### src/rtl/inc_counter_bank_if.sv
// Command/status bundle for inc_counter_bank.
//   master : drives cmd_valid/cmd_op/cmd_sel/cmd_data, observes status
//   slave  : the counter bank; drives ch_val, wrap, chain_out, sel_err
//   cmd_op : 00 INC, 01 ADD, 10 LOAD, 11 SETLIM
//   ch_val : channel i at bits [i*WIDTH +: WIDTH]
interface inc_counter_bank_if #(
  parameter int N_CH  = 7,
  parameter int WIDTH = 8,
  parameter int SEL_W = 3
);
  logic                  cmd_valid;
  logic [1:0]            cmd_op;
  logic [SEL_W-1:0]      cmd_sel;
  logic [WIDTH-1:0]      cmd_data;
  logic [N_CH*WIDTH-1:0] ch_val;
  logic [N_CH-1:0]       wrap;
  logic                  chain_out;
  logic                  sel_err;

  modport master (
    output cmd_valid, cmd_op, cmd_sel, cmd_data,
    input  ch_val, wrap, chain_out, sel_err
  );

  modport slave (
    input  cmd_valid, cmd_op, cmd_sel, cmd_data,
    output ch_val, wrap, chain_out, sel_err
  );
endinterface

### src/rtl/inc_counter_bank.sv
// inc_counter_bank: N_CH index counters, each with a programmable wrap limit,
// wrap/saturate overflow policy and an optional carry chain into the next
// channel. One command per cycle, results registered (1-cycle latency).
// Ports:
//   i_clock : rising-edge clock
//   i_reset : synchronous active-high reset (counters 0, limits all-ones)
//   io_bus  : inc_counter_bank_if.slave (command in, values/pulses out)
// SEL_W must satisfy 2**SEL_W >= N_CH.

// One counter channel: value/limit registers plus next-state arithmetic.
module inc_counter_lane #(
  parameter int WIDTH    = 8,
  parameter int SAT_MODE = 0
) (
  input  logic             i_clock,
  input  logic             i_reset,
  input  logic             i_hit,      // valid command addressed to this lane
  input  logic [1:0]       i_op,
  input  logic [WIDTH-1:0] i_data,
  input  logic             i_carry_in, // chained INC from the lane below
  output logic [WIDTH-1:0] o_val,
  output logic             o_wrap,
  output logic             o_ovf       // combinational overflow this cycle
);
  localparam logic [1:0] OP_INC = 2'd0, OP_ADD = 2'd1, OP_LOAD = 2'd2, OP_SETLIM = 2'd3;

  logic [WIDTH-1:0] r_val, r_lim;
  logic             r_wrap;
  logic             w_arith;
  logic [WIDTH-1:0] w_delta, w_val_nx, w_lim_nx;
  logic [WIDTH:0]   w_sum;
  logic             w_ovf;

  // A carry can only arrive when this lane is not the commanded one (the
  // ripple only moves upward from the commanded lane), so the two never mix.
  always_comb begin
    w_arith  = i_carry_in || (i_hit && (i_op == OP_INC || i_op == OP_ADD));
    w_delta  = (i_hit && i_op == OP_ADD) ? i_data : WIDTH'(1);
    w_sum    = {1'b0, r_val} + {1'b0, w_delta};
    w_ovf    = w_arith && (w_sum > {1'b0, r_lim});
    w_val_nx = r_val;
    w_lim_nx = r_lim;
    if (w_arith) begin
      if (w_ovf) w_val_nx = (SAT_MODE != 0) ? r_lim : '0;
      else       w_val_nx = w_sum[WIDTH-1:0];
    end else if (i_hit && i_op == OP_LOAD) begin
      w_val_nx = (i_data > r_lim) ? r_lim : i_data;
    end else if (i_hit && i_op == OP_SETLIM) begin
      w_lim_nx = i_data;
      // keep val <= lim invariant so ADD 0 can never overflow
      if (r_val > i_data) w_val_nx = '0;
    end
  end

  always_ff @(posedge i_clock) begin
    if (i_reset) begin
      r_val  <= '0;
      r_lim  <= '1;
      r_wrap <= 1'b0;
    end else begin
      r_val  <= w_val_nx;
      r_lim  <= w_lim_nx;
      r_wrap <= w_ovf;
    end
  end

  assign o_val  = r_val;
  assign o_wrap = r_wrap;
  assign o_ovf  = w_ovf;
endmodule

module inc_counter_bank #(
  parameter int              N_CH       = 7,
  parameter int              WIDTH      = 8,
  parameter int              SEL_W      = 3,
  parameter int              SAT_MODE   = 0,
  parameter logic [N_CH-1:0] CHAIN_MASK = '0
) (
  input  logic         i_clock,
  input  logic         i_reset,
  inc_counter_bank_if.slave io_bus
);
  logic [N_CH-1:0][WIDTH-1:0] w_val;
  logic [N_CH-1:0]            w_hit, w_wrap, w_ovf, w_carry;
  logic                       w_sel_ok;
  logic                       r_sel_err, r_chain_out;

  assign w_sel_ok = (32'(io_bus.cmd_sel) < N_CH);

  for (genvar i = 0; i < N_CH; i++) begin : g_lane
    assign w_hit[i] = io_bus.cmd_valid && w_sel_ok && (io_bus.cmd_sel == SEL_W'(i));

    // Carry into lane i comes from lane i-1; chaining is disabled when saturating.
    if (i == 0) begin : g_c0
      assign w_carry[i] = 1'b0;
    end else begin : g_cn
      assign w_carry[i] = w_ovf[i-1] && (SAT_MODE == 0) && CHAIN_MASK[i-1];
    end

    inc_counter_lane #(.WIDTH(WIDTH), .SAT_MODE(SAT_MODE)) u_lane (
      .i_clock    (i_clock),
      .i_reset    (i_reset),
      .i_hit      (w_hit[i]),
      .i_op       (io_bus.cmd_op),
      .i_data     (io_bus.cmd_data),
      .i_carry_in (w_carry[i]),
      .o_val      (w_val[i]),
      .o_wrap     (w_wrap[i]),
      .o_ovf      (w_ovf[i])
    );
  end

  // chain_out flags an overflow of the top lane that was caused by a carry,
  // not a direct command to it.
  always_ff @(posedge i_clock) begin
    if (i_reset) begin
      r_sel_err   <= 1'b0;
      r_chain_out <= 1'b0;
    end else begin
      r_sel_err   <= io_bus.cmd_valid && !w_sel_ok;
      r_chain_out <= w_ovf[N_CH-1] && w_carry[N_CH-1];
    end
  end

  assign io_bus.ch_val    = w_val;
  assign io_bus.wrap      = w_wrap;
  assign io_bus.sel_err   = r_sel_err;
  assign io_bus.chain_out = r_chain_out;
endmodule

### src/flat_wrapper.sv
// flat-port wrapper written by rule: the top's interface ports become plain ports
module inc_counter_bank_flat 
#(
  parameter int              N_CH       = 7,
  parameter int              WIDTH      = 8,
  parameter int              SEL_W      = 3,
  parameter int              SAT_MODE   = 0,
  parameter logic [N_CH-1:0] CHAIN_MASK = '0
)
  (i_clock, i_reset, io_bus_cmd_valid, io_bus_cmd_op, io_bus_cmd_sel, io_bus_cmd_data, io_bus_ch_val, io_bus_wrap, io_bus_chain_out, io_bus_sel_err);
  inc_counter_bank_if #(.N_CH(N_CH), .WIDTH(WIDTH), .SEL_W(SEL_W)) io_bus_i ();
  input  logic i_clock;
  input  logic i_reset;
  input wire logic [$bits(io_bus_i.cmd_valid)-1:0] io_bus_cmd_valid;
  input wire logic [$bits(io_bus_i.cmd_op)-1:0] io_bus_cmd_op;
  input wire logic [$bits(io_bus_i.cmd_sel)-1:0] io_bus_cmd_sel;
  input wire logic [$bits(io_bus_i.cmd_data)-1:0] io_bus_cmd_data;
  output wire logic [$bits(io_bus_i.ch_val)-1:0] io_bus_ch_val;
  output wire logic [$bits(io_bus_i.wrap)-1:0] io_bus_wrap;
  output wire logic [$bits(io_bus_i.chain_out)-1:0] io_bus_chain_out;
  output wire logic [$bits(io_bus_i.sel_err)-1:0] io_bus_sel_err;
  assign io_bus_i.cmd_valid = io_bus_cmd_valid;
  assign io_bus_i.cmd_op = io_bus_cmd_op;
  assign io_bus_i.cmd_sel = io_bus_cmd_sel;
  assign io_bus_i.cmd_data = io_bus_cmd_data;
  assign io_bus_ch_val = io_bus_i.ch_val;
  assign io_bus_wrap = io_bus_i.wrap;
  assign io_bus_chain_out = io_bus_i.chain_out;
  assign io_bus_sel_err = io_bus_i.sel_err;
  inc_counter_bank #(.N_CH(N_CH), .WIDTH(WIDTH), .SEL_W(SEL_W), .SAT_MODE(SAT_MODE), .CHAIN_MASK(CHAIN_MASK)) u_core (.i_clock(i_clock), .i_reset(i_reset), .io_bus(io_bus_i));
endmodule
### config.mk
export PLATFORM = ihp-sg13g2
export DESIGN_NAME = inc_counter_bank_flat
export DESIGN_NICKNAME = d
export VERILOG_FILES = /design/src/rtl/inc_counter_bank_if.sv /design/src/rtl/inc_counter_bank.sv /design/src/flat_wrapper.sv
export SDC_FILE = /design/constraint.sdc
export NUM_CORES = 1
export LEC_CHECK = 0
export BUFFER_PORTS_ARGS = -buffer_cell sg13g2_buf_2
export CAP_MARGIN = 20
export CELL_PAD_IN_SITES_DETAIL_PLACEMENT = 1
export CELL_PAD_IN_SITES_GLOBAL_PLACEMENT = 2
export CORE_ASPECT_RATIO = 1.2
export CORE_UTILIZATION = 42
export CTS_CLUSTER_SIZE = 4
export DETAILED_ROUTE_END_ITERATION = 7
export PLACE_DENSITY_LB_ADDON = 0.15
export SLEW_MARGIN = 30
export SYNTH_ARGS = -nofsm -noshare
export SYNTH_HDL_FRONTEND = slang
export SYNTH_SLANG_ARGS = --single-unit
export TNS_END_PERCENT = 1
### constraint.sdc
create_clock -name i_clock -period 5 [get_ports i_clock]
set_input_delay 0.25 -clock i_clock [delete_from_list [all_inputs] [get_ports i_clock]]
set_output_delay 0.25 -clock i_clock [all_outputs]
set_load 0.05 [all_outputs]
### ihp-sg13g2_excerpts/config.mk
# From ihp-sg13g2/config.mk (excerpt)
# The design's config.mk overrides what is set with ?=.
export DONT_USE_CELLS += \
sg13g2_lgcp_1 \
sg13g2_sighold \
sg13g2_slgcp_1 \
sg13g2_dfrbp_2
export CORE_MARGIN ?= 17.5
export PLACE_DENSITY ?= 0.65
export MIN_ROUTING_LAYER    ?= Metal2
export MAX_ROUTING_LAYER    ?= Metal5
### ihp-sg13g2_excerpts/tech.lef
# From ihp-sg13g2/lef/sg13g2_tech.lef (excerpt)
LAYER Metal2
  TYPE ROUTING ;
  DIRECTION VERTICAL ;
  PITCH 0.48 ;
  WIDTH 0.20 ;
END Metal2
LAYER Metal3
  TYPE ROUTING ;
  DIRECTION HORIZONTAL ;
  PITCH 0.42 ;
  WIDTH 0.20 ;
END Metal3
LAYER Metal4
  TYPE ROUTING ;
  DIRECTION VERTICAL ;
  PITCH 0.48 ;
  WIDTH 0.20 ;
END Metal4
LAYER Metal5
  TYPE ROUTING ;
  DIRECTION HORIZONTAL ;
  PITCH 0.42 ;
  WIDTH 0.20 ;
END Metal5
# From ihp-sg13g2/lef/sg13g2_stdcell.lef (excerpt)
SITE CoreSite
  CLASS CORE ;
  SIZE 0.48 BY 3.78 ;
END CoreSite
### ihp-sg13g2_excerpts/setRC.tcl
# From ihp-sg13g2/setRC.tcl (excerpt)
# kohm/um and pF/um, for estimates until the routed wires are extracted.
set_layer_rc -layer Metal2 -resistance 2.53519E-03 -capacitance 1.69121E-04
set_layer_rc -layer Metal3 -resistance 1.54329E-03 -capacitance 1.82832E-04
set_layer_rc -layer Metal4 -resistance 6.31424E-04 -capacitance 1.66454E-04
set_layer_rc -layer Metal5 -resistance 6.84051E-04 -capacitance 8.57431E-05
set_wire_rc -signal -resistance 2.07259E-03 -capacitance 1.73072E-04
set_wire_rc -clock -resistance 2.48603E-03 -capacitance 1.44812E-04
### ihp-sg13g2_excerpts/cells.lib
/* Excerpt of the cell library that the flow read, with its values unchanged. It holds, for a
   selection of cell families, the type with the most total area after synthesis (run 1). Some cells
   of the worst setup path after layout (run 1) are included. Some of that path's arcs have their
   delay table, with only the index points near the path's slews and loads. Of an arc's conditions,
   only those that set its delay on the path are kept. Other cells, attributes and tables are
   omitted. */
/* ihp-sg13g2/lib/sg13g2_stdcell_typ_1p20V_25C.lib */
library (sg13g2_stdcell_typ_1p20V_25C) {
  delay_model : table_lookup;
  capacitive_load_unit (1,pf);
  leakage_power_unit : "1pW";
  time_unit : "1ns";
  voltage_unit : "1V";
  input_threshold_pct_fall : 50;
  input_threshold_pct_rise : 50;
  nom_temperature : 25;
  nom_voltage : 1.2;
  output_threshold_pct_fall : 50;
  output_threshold_pct_rise : 50;
  slew_lower_threshold_pct_fall : 20;
  slew_lower_threshold_pct_rise : 20;
  slew_upper_threshold_pct_fall : 80;
  slew_upper_threshold_pct_rise : 80;
  operating_conditions (sg13g2_stdcell_typ_1p20V_25C) {
    process : 1;
    temperature : 25;
    voltage : 1.2;
  }
  lu_table_template (TIMING_DELAY_7x7ds1) {
    variable_1 : input_net_transition;
    variable_2 : total_output_net_capacitance;
  }
  cell (sg13g2_a221oi_1) {
    area : 14.5152;
    pin (Y) {
      direction : "output";
      function : "!((A1*A2)+(B1*B2)+C1)";
      max_capacitance : 0.3;
      timing () {
        related_pin : "A1";
        timing_sense : negative_unate;
        timing_type : combinational;
        when : "(A2 * B1 * !B2 * !C1)";
        cell_rise (TIMING_DELAY_7x7ds1) {
          index_1 ("0.0186, 0.0966, 0.174");
          index_2 ("0.001, 0.0234, 0.039");
          values ( \
            "0.10679, 0.30735, 0.444921", \
            "0.135137, 0.3378, 0.475713", \
            "0.154811, 0.360753, 0.498959" \
          );
        }
      }
    }
    pin (A1) {
      direction : "input";
      capacitance : 0.00296655;
    }
    pin (A2) {
      direction : "input";
      capacitance : 0.00300247;
    }
    pin (B1) {
      direction : "input";
      capacitance : 0.00292453;
    }
    pin (B2) {
      direction : "input";
      capacitance : 0.00302059;
    }
    pin (C1) {
      direction : "input";
      capacitance : 0.0028559;
    }
  }
  cell (sg13g2_and2_1) {
    area : 9.072;
    pin (X) {
      direction : "output";
      function : "(A*B)";
      max_capacitance : 0.3;
      timing () {
        related_pin : "B";
        timing_sense : positive_unate;
        timing_type : combinational;
        cell_rise (TIMING_DELAY_7x7ds1) {
          index_1 ("0.0966, 0.174, 0.3294, 0.6408");
          index_2 ("0.001, 0.0234");
          values ( \
            "0.101782, 0.171414", \
            "0.12286, 0.19369", \
            "0.153264, 0.226618", \
            "0.194895, 0.275986" \
          );
        }
      }
    }
    pin (A) {
      direction : "input";
      capacitance : 0.00254256;
    }
    pin (B) {
      direction : "input";
      capacitance : 0.00253612;
    }
  }
  cell (sg13g2_buf_1) {
    area : 7.2576;
    cell_leakage_power : 110.317;
    pin (X) {
      direction : "output";
      function : "A";
      max_capacitance : 0.3;
    }
    pin (A) {
      direction : "input";
      capacitance : 0.00226339;
    }
  }
  cell (sg13g2_buf_2) {
    area : 9.072;
    pin (X) {
      direction : "output";
      function : "A";
      max_capacitance : 0.6;
      timing () {
        related_pin : "A";
        timing_sense : positive_unate;
        timing_type : combinational;
        cell_fall (TIMING_DELAY_7x7ds1) {
          index_1 ("0.0186, 0.0966");
          index_2 ("0.001, 0.0468, 0.078, 0.1296");
          values ( \
            "0.0610477, 0.122568, 0.157706, 0.215185", \
            "0.0973287, 0.160149, 0.195372, 0.252816" \
          );
        }
      }
    }
    pin (A) {
      direction : "input";
      capacitance : 0.00261926;
    }
  }
  cell (sg13g2_dfrbpq_1) {
    area : 48.9888;
    cell_leakage_power : 510.516;
    pin (Q) {
      direction : "output";
      function : "IQ";
      max_capacitance : 0.3;
    }
    pin (CLK) {
      direction : "input";
      capacitance : 0.00276968;
    }
    pin (D) {
      direction : "input";
      capacitance : 0.00141962;
    }
    pin (RESET_B) {
      direction : "input";
      capacitance : 0.00508666;
    }
    ff (IQ,IQN) {
      clear : "RESET_B'";
      clocked_on : "CLK";
      next_state : "D";
    }
  }
  cell (sg13g2_nand2b_1) {
    area : 9.072;
    pin (Y) {
      direction : "output";
      function : "!(!A_N*B)";
      max_capacitance : 0.3;
      timing () {
        related_pin : "A_N";
        timing_sense : positive_unate;
        timing_type : combinational;
        cell_fall (TIMING_DELAY_7x7ds1) {
          index_1 ("0.0186, 0.0966, 0.174");
          index_2 ("0.001, 0.0234, 0.039, 0.0648");
          values ( \
            "0.0626503, 0.158686, 0.222765, 0.32854", \
            "0.0948581, 0.191487, 0.25572, 0.361616", \
            "0.11484, 0.211766, 0.276001, 0.381948" \
          );
        }
      }
    }
    pin (A_N) {
      direction : "input";
      capacitance : 0.00224218;
    }
    pin (B) {
      direction : "input";
      capacitance : 0.00302537;
    }
  }
  cell (sg13g2_nor2_1) {
    area : 7.2576;
    pin (Y) {
      direction : "output";
      function : "!(A+B)";
      max_capacitance : 0.3;
      timing () {
        related_pin : "A";
        timing_sense : negative_unate;
        timing_type : combinational;
        cell_fall (TIMING_DELAY_7x7ds1) {
          index_1 ("0.174, 0.3294");
          index_2 ("0.001, 0.0234, 0.039");
          values ( \
            "0.0665129, 0.158645, 0.202051", \
            "0.0866908, 0.21205, 0.267323" \
          );
        }
      }
    }
    pin (A) {
      direction : "input";
      capacitance : 0.00304068;
    }
    pin (B) {
      direction : "input";
      capacitance : 0.00291906;
    }
  }
  cell (sg13g2_o21ai_1) {
    area : 9.072;
    cell_leakage_power : 126.64;
    pin (Y) {
      direction : "output";
      function : "!((A1+A2)*B1)";
      max_capacitance : 0.3;
      timing () {
        related_pin : "A2";
        timing_sense : negative_unate;
        timing_type : combinational;
        cell_rise (TIMING_DELAY_7x7ds1) {
          index_1 ("0.0966, 0.174");
          index_2 ("0.001, 0.0234");
          values ( \
            "0.0878974, 0.251992", \
            "0.108542, 0.286795" \
          );
        }
      }
    }
    pin (A1) {
      direction : "input";
      capacitance : 0.00337155;
    }
    pin (A2) {
      direction : "input";
      capacitance : 0.0033406;
    }
    pin (B1) {
      direction : "input";
      capacitance : 0.00320963;
    }
  }
}
### Use of the excerpt's cells after synthesis (run 1)

Instances and area:

| cell | number | area (µm²) |
|---|---|---|
| dfrbpq_1 | 120 | 5878.7 |
| o21ai_1 | 212 | 1923.3 |
| buf_1 | 230 | 1669.2 |
| nor2_1 | 226 | 1640.2 |
| a221oi_1 | 87 | 1262.8 |
| nand2b_1 | 76 | 689.5 |
| and2_1 | 55 | 499.0 |
| buf_2 | 49 | 444.5 |
| types not in the excerpt (31) | 1177 | 11880.5 |
| all cells | 2232 | 25887.7 |

### Slew, load and delay along the final worst setup path (run 1)

Loads are pin plus wire capacitance. Wire resistance can move a delay away from a plain table lookup.

| start of the path | value |
|---|---|
| kind | input -> register |
| arrival at the input port | 0.2500 ns |

Arcs:

| cell | pins | edges | wire delay to the input (ns) | input slew (ns) | fanout | load (pF) | arc delay (ns) | arrival at the output (ns) |
|---|---|---|---|---|---|---|---|---|
| buf_2 | A -> X | fall -> fall | 0.0000 | 0.0001 | 8 | 0.0476 | 0.1135 | 0.3636 |
| nand2b_1 | A_N -> Y | fall -> fall | 0.0017 | 0.0816 | 6 | 0.0267 | 0.1984 | 0.5637 |
| nor2_1 | B -> Y | fall -> rise | 0.0003 | 0.1626 | 7 | 0.0623 | 0.4556 | 1.0195 |
| a221oi_1 | A1 -> Y | rise -> fall | 0.0019 | 0.5188 | 8 | 0.0358 | 0.4232 | 1.4446 |
| a221oi_1 | B1 -> Y | fall -> rise | 0.0005 | 0.3260 | 2 | 0.0093 | 0.2549 | 1.7000 |
| nand4_1 | C -> Y | rise -> fall | 0.0001 | 0.1936 | 2 | 0.0168 | 0.2623 | 1.9624 |
| buf_1 | A -> X | fall -> fall | 0.0004 | 0.2226 | 8 | 0.0325 | 0.1933 | 2.1561 |
| o21ai_1 | A2 -> Y | fall -> rise | 0.0004 | 0.1077 | 4 | 0.0165 | 0.2054 | 2.3618 |
| and2_1 | B -> X | rise -> rise | 0.0002 | 0.1958 | 1 | 0.0065 | 0.1444 | 2.5065 |
| nor4_1 | D -> Y | rise -> fall | 0.0001 | 0.0422 | 1 | 0.0088 | 0.0534 | 2.5599 |
| nor4_2 | B -> Y | fall -> rise | 0.0001 | 0.0699 | 4 | 0.0248 | 0.2658 | 2.8258 |
| nor2_1 | A -> Y | rise -> fall | 0.0008 | 0.2582 | 2 | 0.0094 | 0.1185 | 2.9450 |
| a221oi_1 | A1 -> Y | fall -> rise | 0.0001 | 0.0801 | 3 | 0.0171 | 0.2740 | 3.2192 |
| a21oi_1 | A2 -> Y | rise -> fall | 0.0003 | 0.2703 | 8 | 0.0478 | 0.3504 | 3.5699 |
| a221oi_1 | B2 -> Y | fall -> rise | 0.0007 | 0.3006 | 1 | 0.0043 | 0.2169 | 3.7875 |
| a21oi_1 | A2 -> Y | rise -> fall | 0.0000 | 0.1486 | 1 | 0.0040 | 0.1004 | 3.8880 |

| at the end point | value |
|---|---|
| data arrival time | 3.8880 ns |
| data required time | 5.2597 ns |
| path slack | 1.3717 ns |

==> results of run 1 <==
==> cell families (layout without fill, tap and decap cells) <==
| logic type | Yosys count | in the layout |
|---|---|---|
| other | 2 | 121 |
| DFF | 120 | 120 |
| AOI/OAI and AO/OA | 629 | 629 |
| xor gates and xnor gates | 73 | 73 |
| buffers and inverters | 419 | 418 |
| muxes | 59 | 59 |
| and+or+nand+nor | 930 | 930 |
==> state kept, by name (all words and copies together), names as in the netlist <==
signal and flops:
u_core.g_lane.u_lane.o_val 56, u_core.g_lane.u_lane.r_lim 56, u_core.io_bus.sel_err 1, u_core.g_lane.u_lane.o_wrap 7
==> power groups by stage <==
stage / Clock, mW / Combinational, mW / Sequential [mW]
after global placement: 0 / 0.272 / 1.27
after CTS: 1.39 / 0.277 / 1.26
final: 1.39 / 0.281 / 1.26
after global routing: 1.45 / 0.309 / 1.26
after detailed placement: 0 / 0.276 / 1.27
after floorplan: 0 / 0.191 / 1.28
==> stage by stage <==
stage / area (um2) / util / worst slack (ns) / hold WS (ns)
finish: 27600 / 0.455 / 1.37 / 0.0937
global route: 27600 / 0.455 / 1.22 / 0.0619
CTS: 27600 / 0.455 / 1.56 / 0.0691
detailed placement: 26000 / 0.429 / 1.14 / 0.327
global placement: 26000 / 0.429 / 1.31 / 0.323
floorplan: 26800 / - / 2.46 / 0.316
==> layout make-up <==
cell class                      count  area share
Sequential cell                   120       0.213
Clock inverter                      8     0.00158
Timing Repair Buffer              251      0.0712
Multi-Input combinational cell   1691       0.606
Clock buffer                       49      0.0545
Inverter                          110      0.0219
Tie cell                          121      0.0318
==> cell usage after synthesis, types with 11 or more instances <==
| cell type | n | area share |
|---|---|---|
| and4_1 | 11 | 0.0062 |
| or2_1 | 57 | 0.020 |
| buf_2 | 49 | 0.017 |
| nand2_1 | 216 | 0.061 |
| o21ai_1 | 212 | 0.074 |
| and2_1 | 55 | 0.019 |
| xor2_1 | 18 | 0.010 |
| inv_1 | 107 | 0.022 |
| buf_1 | 230 | 0.064 |
| a221oi_1 | 87 | 0.049 |
| mux2_1 | 59 | 0.041 |
| buf_4 | 21 | 0.012 |
| nand4_1 | 36 | 0.015 |
| xnor2_1 | 55 | 0.031 |
| nand3_1 | 50 | 0.018 |
| nor3_1 | 71 | 0.025 |
| a21o_1 | 41 | 0.020 |
| a21oi_1 | 181 | 0.063 |
| nor2_1 | 226 | 0.063 |
| nor4_1 | 39 | 0.016 |
| nor2b_1 | 46 | 0.016 |
| nand2b_1 | 76 | 0.027 |
| dfrbpq_1 | 120 | 0.23 |
| a22oi_1 | 100 | 0.042 |
==> worst paths after layout <==
check | startpoint | end | slack (ns)
min reg2reg | u_core.g_lane[2].u_lane.o_val[2]$_SDFFE_PP0P_ | u_core.g_lane[2].u_lane.o_val[2]$_SDFFE_PP0P_ | 0.33
max | io_bus_cmd_op[1] | u_core.g_lane[0].u_lane.o_val[1]$_SDFFE_PP0P_ | 1.37
min | io_bus_cmd_op[1] | u_core.g_lane[0].u_lane.o_wrap$_SDFF_PP0_ | 0.09
max reg2reg | u_core.g_lane[0].u_lane.o_val[1]$_SDFFE_PP0P_ | u_core.g_lane[0].u_lane.o_val[1]$_SDFFE_PP0P_ | 1.67
==> critical path: stages <==
cell	delay, ns
buf_2	0.11
nand2b_1	0.20
nor2_1	0.46
a221oi_1	0.42
a221oi_1	0.25
nand4_1	0.26
buf_1	0.19
o21ai_1	0.21
and2_1	0.14
nor4_1	0.05
nor4_2	0.27
nor2_1	0.12
a221oi_1	0.27
a21oi_1	0.35
a221oi_1	0.22
a21oi_1	0.10
==> layer usage <==
layer | global-route usage | vias up | routed length, um
Metal5 | 0 | - | 33
Metal1 | - | 7864 | -
Metal2 | 0.319 | 7751 | 40200
Metal4 | 0.00718 | 7 | 4020
Metal3 | 0.192 | 516 | 33100
==> summary.txt, run 1 <==
Run status
  • Status: complete, but fails checks
  • Violated checks: max-fanout violations

Floorplan
  • N_taps: 0
  • DIE HEIGHT: 307 um
  • Std-Cell Rows: 71
  • Die Wd: 262 um
  • Ports: 81
  • Initial core utilization: 0.427
  • Core region area: 60700 um2
  • Die Area: 80300 um2

Power and ir drop
  • NetSw: 647 uW
  • Tot Pwr: 2.93 mW
  • Combinational Power Share: 0.096
  • Sequential Power Share: 0.431
  • Pleak: 1940 nW
  • Clk network pwr share: 0.474
  • Sw frac: 0.221
  • Peak VDD IR: 2.82 mV
  • Internal: 2.28 mW
  • Pwr dens: 106 nW/um2

Yosys
  • Xor-xnor portion of the synthesized cell area: 0.0409
  • Multiplexer area fraction after synthesis: 0.0414
  • #FFs+latches synth: 120
  • Instance count of the mapped netlist: 2232
  • Post-synthesis sequential area ratio: 0.227
  • Compound-gate portion of the synthesized area: 0.253
  • Mapped Area: 25900 um2
  • Avg Cell Area, Syn: 11.6 um2
  • Largest family of logic cells by synthesized area: simple AND/OR/NAND/NOR gates
  • Synth warn: 1
  • Simple-gate share of the synthesized area: 0.310
  • Netlist cell types: 39
  • Main synth FF type: dfrbpq_1

Timing
  • Final Skew: 0.00564 ns
  • Final Cycle Share: 0.726
  • Tmin final: 3.63 ns
  • Final Max Slew Viols: 0
  • Fmax: 276 MHz
  • Fin. Hold Viols: 0
  • Final setup viols: 0
  • RSZ-0062 raised after global routing: false
  • Worst slew pin tran: 0.878 ns
  • Headroom to the max-slew limit: 0.650
  • Max-fanout violation count: 1
  • Setup TNS: 0 ns

Clock tree
  • Post-CTS Setup Inserts: 0
  • Root buf cell: buf_8
  • CTS H-tree depth: 5
  • Worst-path clk slew: 0.03 ns
  • Clock tree buffer depth: 3
  • CTS tree: done
  • Post-CTS resize count: 0
  • Clock Latency Late Sink: 0.39 ns
  • CTS Buf Count: 49
  • Clock tree sinks: 120
  • Hold_buf cts: 0

Place
  • Hpwl dp: 61200 um
  • Inst Count DP: 2293
  • Port Buffers: 79
  • GP Congestion: 0.498

Global route
  • All-layer global routing usage: 0.126
  • Number of global-route vias before repair: 16000
  • Pin count of the biggest net entering global routing: 17
  • Global route total overflow: 0
  • Initial antenna violation count: 0
  • First-pass GRT wire length: 117000 um

Final layout
  • Fin nets: 2360
  • Flip-flop and latch area: 5880 um2
  • Area growth syn-to-layout: 6.57%
  • Final non-filler cell total: 2350
  • FILL cells: 4661
  • Fraction of layout cells with a size suffix above 1: 0.0655
  • Area of the multi-input gates: 16700 um2
  • Ant diodes: 0
  • Commonest non-fill, non-tap cell in the layout: nor2_1
  • Most frequent cells in the layout: nor2_1, nand2_1, o21ai_1

Route
  • Via count: 16100
  • Routed Wire Length: 77400 um
  • Via density: 6.87
  • Wire length per cell: 32.9 um
  • Detailed-route DRC error count: 0
  • Pre-Repair DR Iteration Count: 5
  • DRT iter0 DRCs: 1129
  • Detail Route Antenna Nets: 0

Run
  • Max cap viols: 0

Worst setup path
  • Startpoint Class: input pin
  • Critical path endpoint category: register
  • Crit Path Max Fanout: 8
  • Worst Path Arrival: 3.89 ns
  • WP data required: 5.26 ns
  • R2r worst-path depth: 15
  • Crit Path Category: input pin to register

Worst hold path
  • Path type of the worst min-delay path: input pin to register
  • Hold path depth: 2
Power figures use the tool's default switching activity.
==> run 2: changes to the inputs <==
--- a/config.mk
+++ b/config.mk
@@ -10,7 +10,7 @@
 export CELL_PAD_IN_SITES_DETAIL_PLACEMENT = 1
 export CELL_PAD_IN_SITES_GLOBAL_PLACEMENT = 2
 export CORE_ASPECT_RATIO = 1.2
-export CORE_UTILIZATION = 42
+export CORE_UTILIZATION = 35
 export CTS_CLUSTER_SIZE = 4
 export DETAILED_ROUTE_END_ITERATION = 7
 export PLACE_DENSITY_LB_ADDON = 0.15
==> constraint.sdc (replaced) <==
create_clock -name i_clock -period 3.2 [get_ports i_clock]
set_input_delay 0.16 -clock i_clock [delete_from_list [all_inputs] [get_ports i_clock]]
set_output_delay 0.16 -clock i_clock [all_outputs]
set_load 0.05 [all_outputs]
==> summary.txt, run 2 (same netlist as run 1, synthesis figures left out) <==
Floorplan
  • Core region area: 73000 um2 (was 60700 um2)
  • Die Area: 94300 um2 (was 80300 um2)
  • Initial core utilization: 0.355 (was 0.427)
  • Ports: 81 (unchanged)
  • Die Wd: 283 um (was 262 um)
  • DIE HEIGHT: 333 um (was 307 um)
  • N_taps: 0 (unchanged)
  • Std-Cell Rows: 78 (was 71)

Power and ir drop
  • Pleak: 2660 nW (was 1940 nW)
  • Clk network pwr share: 0.554 (was 0.474)
  • NetSw: 1.14 mW (was 647 uW)
  • Sw frac: 0.209 (was 0.221)
  • Combinational Power Share: 0.084 (was 0.096)
  • Internal: 4.31 mW (was 2.28 mW)
  • Pwr dens: 189 nW/um2 (was 106 nW/um2)
  • Peak VDD IR: 5.02 mV (was 2.82 mV)
  • Sequential Power Share: 0.362 (was 0.431)

Worst setup path
  • Startpoint Class: register (was input pin)
  • Crit Path Category: register to register (was input pin to register)
  • Critical path endpoint category: register (unchanged)
  • Worst Path Arrival: 3.05 ns (was 3.89 ns)
  • WP data required: 3.38 ns (was 5.26 ns)
  • Crit Path Max Fanout: 8 (unchanged)

Clock tree
  • CTS tree: done (unchanged)
  • Clock tree buffer depth: 3 (unchanged)
  • CTS Buf Count: 49 (unchanged)
  • Post-CTS Setup Inserts: 0 (unchanged)
  • Root buf cell: buf_16 (was buf_8)
  • Worst-path clk slew: 0.02 ns (was 0.03 ns)
  • Clock tree sinks: 120 (unchanged)
  • CTS H-tree depth: 5 (unchanged)
  • Post-CTS resize count: 0 (unchanged)
  • Clock Latency Late Sink: 0.30 ns (was 0.39 ns)
  • Hold_buf cts: 0 (unchanged)

Global route
  • Number of global-route vias before repair: 16400 (was 16000)
  • Pin count of the biggest net entering global routing: 17 (unchanged)
  • First-pass GRT wire length: 122000 um (was 117000 um)
  • All-layer global routing usage: 0.114 (was 0.126)
  • Global route total overflow: 0 (unchanged)
  • Initial antenna violation count: 0 (unchanged)

Place
  • Inst Count DP: 2361 (was 2293)
  • Worst slack, placed: 0.0900 ns (was 1.14 ns)
  • GP Congestion: 0.476 (was 0.498)
  • Port Buffers: 79 (unchanged)
  • Hpwl dp: 65400 um (was 61200 um)

Route
  • Detail Route Antenna Nets: 0 (unchanged)
  • Wire length per cell: 33.7 um (was 32.9 um)
  • Routed Wire Length: 81500 um (was 77400 um)
  • Via count: 16000 (was 16100)
  • Via density: 6.62 (was 6.87)
  • Detailed-route DRC error count: 0 (unchanged)
  • DRT iter0 DRCs: 1141 (was 1129)
  • Pre-Repair DR Iteration Count: 4 (was 5)

Timing
  • Worst slew pin tran: 0.698 ns (was 0.878 ns)
  • Final Cycle Share: 0.896
  • RSZ-0062 raised after global routing: false (unchanged)
  • Max-fanout violation count: 1 (unchanged)
  • WHS: 0.129 ns (was 0.0937 ns)
  • Final Skew: 0.00533 ns (was 0.00564 ns)
  • Fin. Hold Viols: 0 (unchanged)
  • Headroom to the max-slew limit: 0.721 (was 0.650)
  • Final Worst Setup Slack: 0.332 ns (was 1.37 ns)
  • Final setup viols: 0 (unchanged)
  • Final Max Slew Viols: 0 (unchanged)
  • Setup TNS: 0 ns (unchanged)
  • Tmin final: 2.87 ns
  • Fmax: 349 MHz

Final layout
  • Ant diodes: 0 (unchanged)
  • Commonest non-fill, non-tap cell in the layout: nor2_1 (unchanged)
  • Fraction of layout cells with a size suffix above 1: 0.0703 (was 0.0655)
  • Area growth syn-to-layout: 11.5% (was 6.57%)
  • Final non-filler cell total: 2418 (was 2350)
  • Post-layout util: 0.395 (was 0.455)
  • Most frequent cells in the layout: nor2_1, buf_1, nand2_1 (was nor2_1, nand2_1, o21ai_1)
  • Fin nets: 2428 (was 2360)

Run
  • Max cap viols: 0 (unchanged)

Run status
  • Status: complete, but fails checks (unchanged)
  • Violated checks: max-fanout violations (unchanged)

Worst hold path
  • Path type of the worst min-delay path: input pin to register (unchanged)
## run 2: layout make-up
class | count | area (um2)
flip-flops and latches | 120 | 5880
repair buffers | 319 | 2520
tie cells | 121 | 878
clock inverters | 8 | 43.5
inverters | 110 | 604
multi-input cells | 1691 | 16700
fillers | 5588 | 44200
clock buffers | 49 | 2220
## run 2: worst max-delay path: stages, from the launching register on
cell	delay, ns
dfrbpq_1	0.27
a21oi_1	0.13
nor4_1	0.16
a21oi_1	0.21
nand2b_1	0.16
a21o_1	0.21
a221oi_1	0.25
or4_1	0.16
and4_1	0.18
xnor2_1	0.13
a22oi_1	0.19
a221oi_1	0.18
nand3_1	0.15
buf_1	0.19
a21oi_1	0.11
o21ai_1	0.07
## run 2: power by group through the flow
| stage | Clock, mW | Sequential, mW | Combinational [mW] |
|---|---|---|---|
| after detailed placement | 0 | 1.99 | 0.454 |
| after floorplan | 0 | 1.99 | 0.298 |
| after global routing | 3.14 | 1.98 | 0.506 |
| after global placement | 0 | 1.99 | 0.448 |
| after CTS | 3.05 | 1.98 | 0.456 |
| final | 3.02 | 1.98 | 0.457 |
## run 2: through the flow
step,instance area [um2],power (mW)
after CTS,28900,5.48
after global routing,28900,5.62
after global placement,26600,2.44
after detailed placement,26600,2.44
after floorplan,26800,2.29
final,28900,5.45
## run 2: final timing paths
check	from	endpoint	slack, ns	cells past startpoint
worst max-delay path	u_core.g_lane[2].u_lane.o_val[0]$_SDFFE_PP0P_	u_core.g_lane[2].u_lane.o_val[0]$_SDFFE_PP0P_	0.33	15
worst min-delay path	i_reset	u_core.g_lane[2].u_lane.r_lim[6]$_SDFFE_PP1P_	0.13	2
worst max register to register	u_core.g_lane[2].u_lane.o_val[0]$_SDFFE_PP0P_	u_core.g_lane[2].u_lane.o_val[0]$_SDFFE_PP0P_	0.33	15
worst min register to register	u_core.g_lane[6].u_lane.o_val[2]$_SDFFE_PP0P_	u_core.g_lane[6].u_lane.o_val[2]$_SDFFE_PP0P_	0.36	2
## run 2: per-layer routing
metal | GRT usage | vias to the layer above | wire length [um]
Metal1 | - | 8011 | -
Metal2 | 0.288 | 7547 | 43100
Metal3 | 0.174 | 453 | 35000
Metal4 | 0.00408 | 2 | 3420
Metal5 | 0 | - | 7
==> run 3: changes to the inputs <==
--- a/config.mk
+++ b/config.mk
@@ -5,13 +5,13 @@
 export SDC_FILE = /design/constraint.sdc
 export NUM_CORES = 1
 export LEC_CHECK = 0
-export BUFFER_PORTS_ARGS = -buffer_cell sg13g2_buf_2
+export BUFFER_PORTS_ARGS = -buffer_cell sg13g2_buf_4
 export CAP_MARGIN = 20
 export CELL_PAD_IN_SITES_DETAIL_PLACEMENT = 1
 export CELL_PAD_IN_SITES_GLOBAL_PLACEMENT = 2
 export CORE_ASPECT_RATIO = 1.2
 export CORE_UTILIZATION = 35
-export CTS_CLUSTER_SIZE = 4
+export CTS_CLUSTER_SIZE = 5
 export DETAILED_ROUTE_END_ITERATION = 7
 export PLACE_DENSITY_LB_ADDON = 0.15
 export SLEW_MARGIN = 30
==> summary.txt, run 3 (same netlist as run 1, synthesis figures left out) <==
Run
  • Max cap viols: 0 (unchanged)

Place
  • DP Area: 27000 um2 (was 26600 um2)
  • GP Congestion: 0.482 (was 0.476)
  • Hpwl dp: 65000 um (was 65400 um)
  • Worst slack, placed: 0.0225 ns (was 0.0900 ns)
  • Port Buffers: 79 (unchanged)

Global route
  • Initial antenna violation count: 0 (unchanged)
  • Global route total overflow: 0 (unchanged)
  • All-layer global routing usage: 0.113 (was 0.114)
  • Number of global-route vias before repair: 16400 (about the same)
  • Pin count of the biggest net entering global routing: 17 (unchanged)
  • First-pass GRT wire length: 122000 um (about the same)

Route
  • Max Used Layer: Metal5 (unchanged)
  • Pre-Repair DR Iteration Count: 5 (was 4)
  • Wire length per cell: 33.7 um (about the same)
  • DRT iter0 DRCs: 1045 (was 1141)
  • Detail Route Antenna Nets: 0 (unchanged)
  • Routed Wire Length: 81200 um (was 81500 um)
  • Via density: 6.75 (was 6.62)
  • Detailed-route DRC error count: 0 (unchanged)
  • Metal2 wire length: 43100 um (about the same)
  • Via count: 16300 (was 16000)
  • Routed wl Metal3: 34800 um (was 35000 um)
  • DR WL Metal4: 3230 um (was 3420 um)

Clock tree
  • Post-CTS Setup Inserts: 0 (unchanged)
  • CTS tree: done (unchanged)
  • Hold_buf cts: 0 (unchanged)
  • Root buf cell: buf_16 (unchanged)
  • Clock Latency Late Sink: 0.30 ns (about the same)
  • Post-CTS resize count: 0 (unchanged)
  • CTS H-tree depth: 5 (unchanged)
  • Worst-path clk slew: 0.02 ns (about the same)
  • Clock tree sinks: 120 (unchanged)
  • Clock tree buffer depth: 3 (unchanged)
  • CTS Buf Count: 49 (unchanged)

Floorplan
  • Die Area: 94300 um2 (unchanged)
  • Initial core utilization: 0.355 (unchanged)
  • DIE HEIGHT: 333 um (unchanged)
  • N_taps: 0 (unchanged)
  • Std-Cell Rows: 78 (unchanged)
  • Core region area: 73000 um2 (unchanged)
  • Ports: 81 (unchanged)
  • Die Wd: 283 um (unchanged)

Worst setup path
  • Critical Path Max Stage Delay: 0.29 ns (was 0.27 ns)
  • Slowest-stage cell, CP: a221oi_1 (was dfrbpq_1)
  • Startpoint Class: input pin (was register)
  • WP data required: 3.34 ns (was 3.38 ns)
  • CP dominant cell by count: a221oi_1 (was a21oi_1)
  • Worst Path Arrival: 3.12 ns (was 3.05 ns)
  • Crit Path Max Fanout: 7 (was 8)
  • Worst path cell trace: buf_4 > nand2b_1 > buf_2 > buf_1 > nor4_1 > a21oi_2 > a221oi_1 > xnor2_1 > a21oi_2 > or4_1 > a221oi_1 > a221oi_1 > nor4_2 > a221oi_1 > nand2b_1 > o21ai_1 (was a21oi_1 > nor4_1 > a21oi_1 > nand2b_1 > a21o_1 > a221oi_1 > or4_1 > and4_1 > xnor2_1 > a22oi_1 > a221oi_1 > nand3_1 > buf_1 > a21oi_1 > o21ai_1)
  • Critical path endpoint category: register (unchanged)
  • Crit Path Category: input pin to register (was register to register)

Timing
  • RSZ-0062 raised after global routing: false (unchanged)
  • WHS: 0.0589 ns (was 0.129 ns)
  • Fin. Hold Viols: 0 (unchanged)
  • Final Skew: 0.00519 ns (was 0.00533 ns)
  • Max-fanout violation count: 1 (unchanged)
  • Fmax: 336 MHz (was 349 MHz)
  • Tmin final: 2.98 ns (was 2.87 ns)
  • Setup TNS: 0 ns (unchanged)
  • Final setup viols: 0 (unchanged)
  • Headroom to the max-slew limit: 0.768 (was 0.721)
  • Worst slew pin tran: 0.581 ns (was 0.698 ns)
  • Final Worst Setup Slack: 0.222 ns (was 0.332 ns)
  • Final Max Slew Viols: 0 (unchanged)
  • Final Cycle Share: 0.931 (was 0.896)

Power and ir drop
  • Pwr dens: 186 nW/um2 (was 189 nW/um2)
  • Pleak: 2650 nW (was 2660 nW)
  • Peak VDD IR: 8.52 mV (was 5.02 mV)

Worst hold path
  • Path type of the worst min-delay path: input pin to register (unchanged)

Final layout
  • Commonest non-fill, non-tap cell in the layout: nor2_1 (unchanged)
  • Most frequent cells in the layout: nor2_1, nand2_1, buf_1 (was nor2_1, buf_1, nand2_1)
  • Flip-flop and latch area: 5880 um2 (unchanged)
  • Final instance area: 29200 um2 (was 28900 um2)
  • FILL cells: 5531 (was 5588)
  • Ant diodes: 0 (unchanged)
  • Fin nets: 2421 (was 2428)
  • Fraction of layout cells with a size suffix above 1: 0.0709 (was 0.0703)
  • Area growth syn-to-layout: 12.9% (was 11.5%)
  • Post-layout util: 0.400 (was 0.395)
  • Area of the multi-input gates: 16700 um2 (unchanged)

Run status
  • Status: complete, but fails checks (unchanged)
  • Violated checks: max-fanout violations (unchanged)
run 3: cell types whose count changed in the layout (fill, tap and decap cells not counted), sizes merged:
cell | before | now
buf | 368 | 361
run 3: critical path, delay by kind of cell:
family	cells	cell delay, ns
XOR/XNOR	1	0.21
buffers and inverters	3	0.40
AND/OR/NAND/NOR	5	1.07
AO/OA/AOI/OAI	7	1.25
run 3: path summary, 6_finish.rpt:
check / startpoint / cells past startpoint / end / slack, ns
setup / recovery: io_bus_cmd_sel[2] / 16 / u_core.g_lane[1].u_lane.o_val[2]$_SDFFE_PP0P_ / 0.22
hold / removal: i_reset / 2 / u_core.g_lane[3].u_lane.o_val[7]$_SDFFE_PP0P_ / 0.06
setup reg to reg: u_core.g_lane[1].u_lane.o_val[1]$_SDFFE_PP0P_ / 13 / u_core.g_lane[1].u_lane.o_val[2]$_SDFFE_PP0P_ / 0.39
hold reg to reg: u_core.g_lane[3].u_lane.o_val[7]$_SDFFE_PP0P_ / 2 / u_core.g_lane[3].u_lane.o_val[7]$_SDFFE_PP0P_ / 0.36
run 3: final cells by class:
type,count,area share
Clock inverter,8,0.00149
Sequential cell,120,0.201
Timing Repair Buffer,312,0.0985
Clock buffer,49,0.0760
Inverter,110,0.0207
Multi-Input combinational cell,1691,0.572
Tie cell,121,0.0300
run 3: power by group:
part           switching [mW]  internal (mW)
logic                   0.329          0.137
clock network           0.783           2.22
registers              0.0183           1.96
run 3: per-stage QoR:
stage | std cells | total power [mW]
finish | 2411 | 5.45
global route | 2411 | 5.62
CTS | 2411 | 5.48
detailed placement | 2354 | 2.45
global placement | 2354 | 2.45
floorplan | 2351 | 2.29
run 3: per-layer routing:
layer	vias up	GRT usage
Metal1	8004	-
Metal2	7795	0.284
Metal3	462	0.174
Metal4	8	0.00376
Metal5	-	0
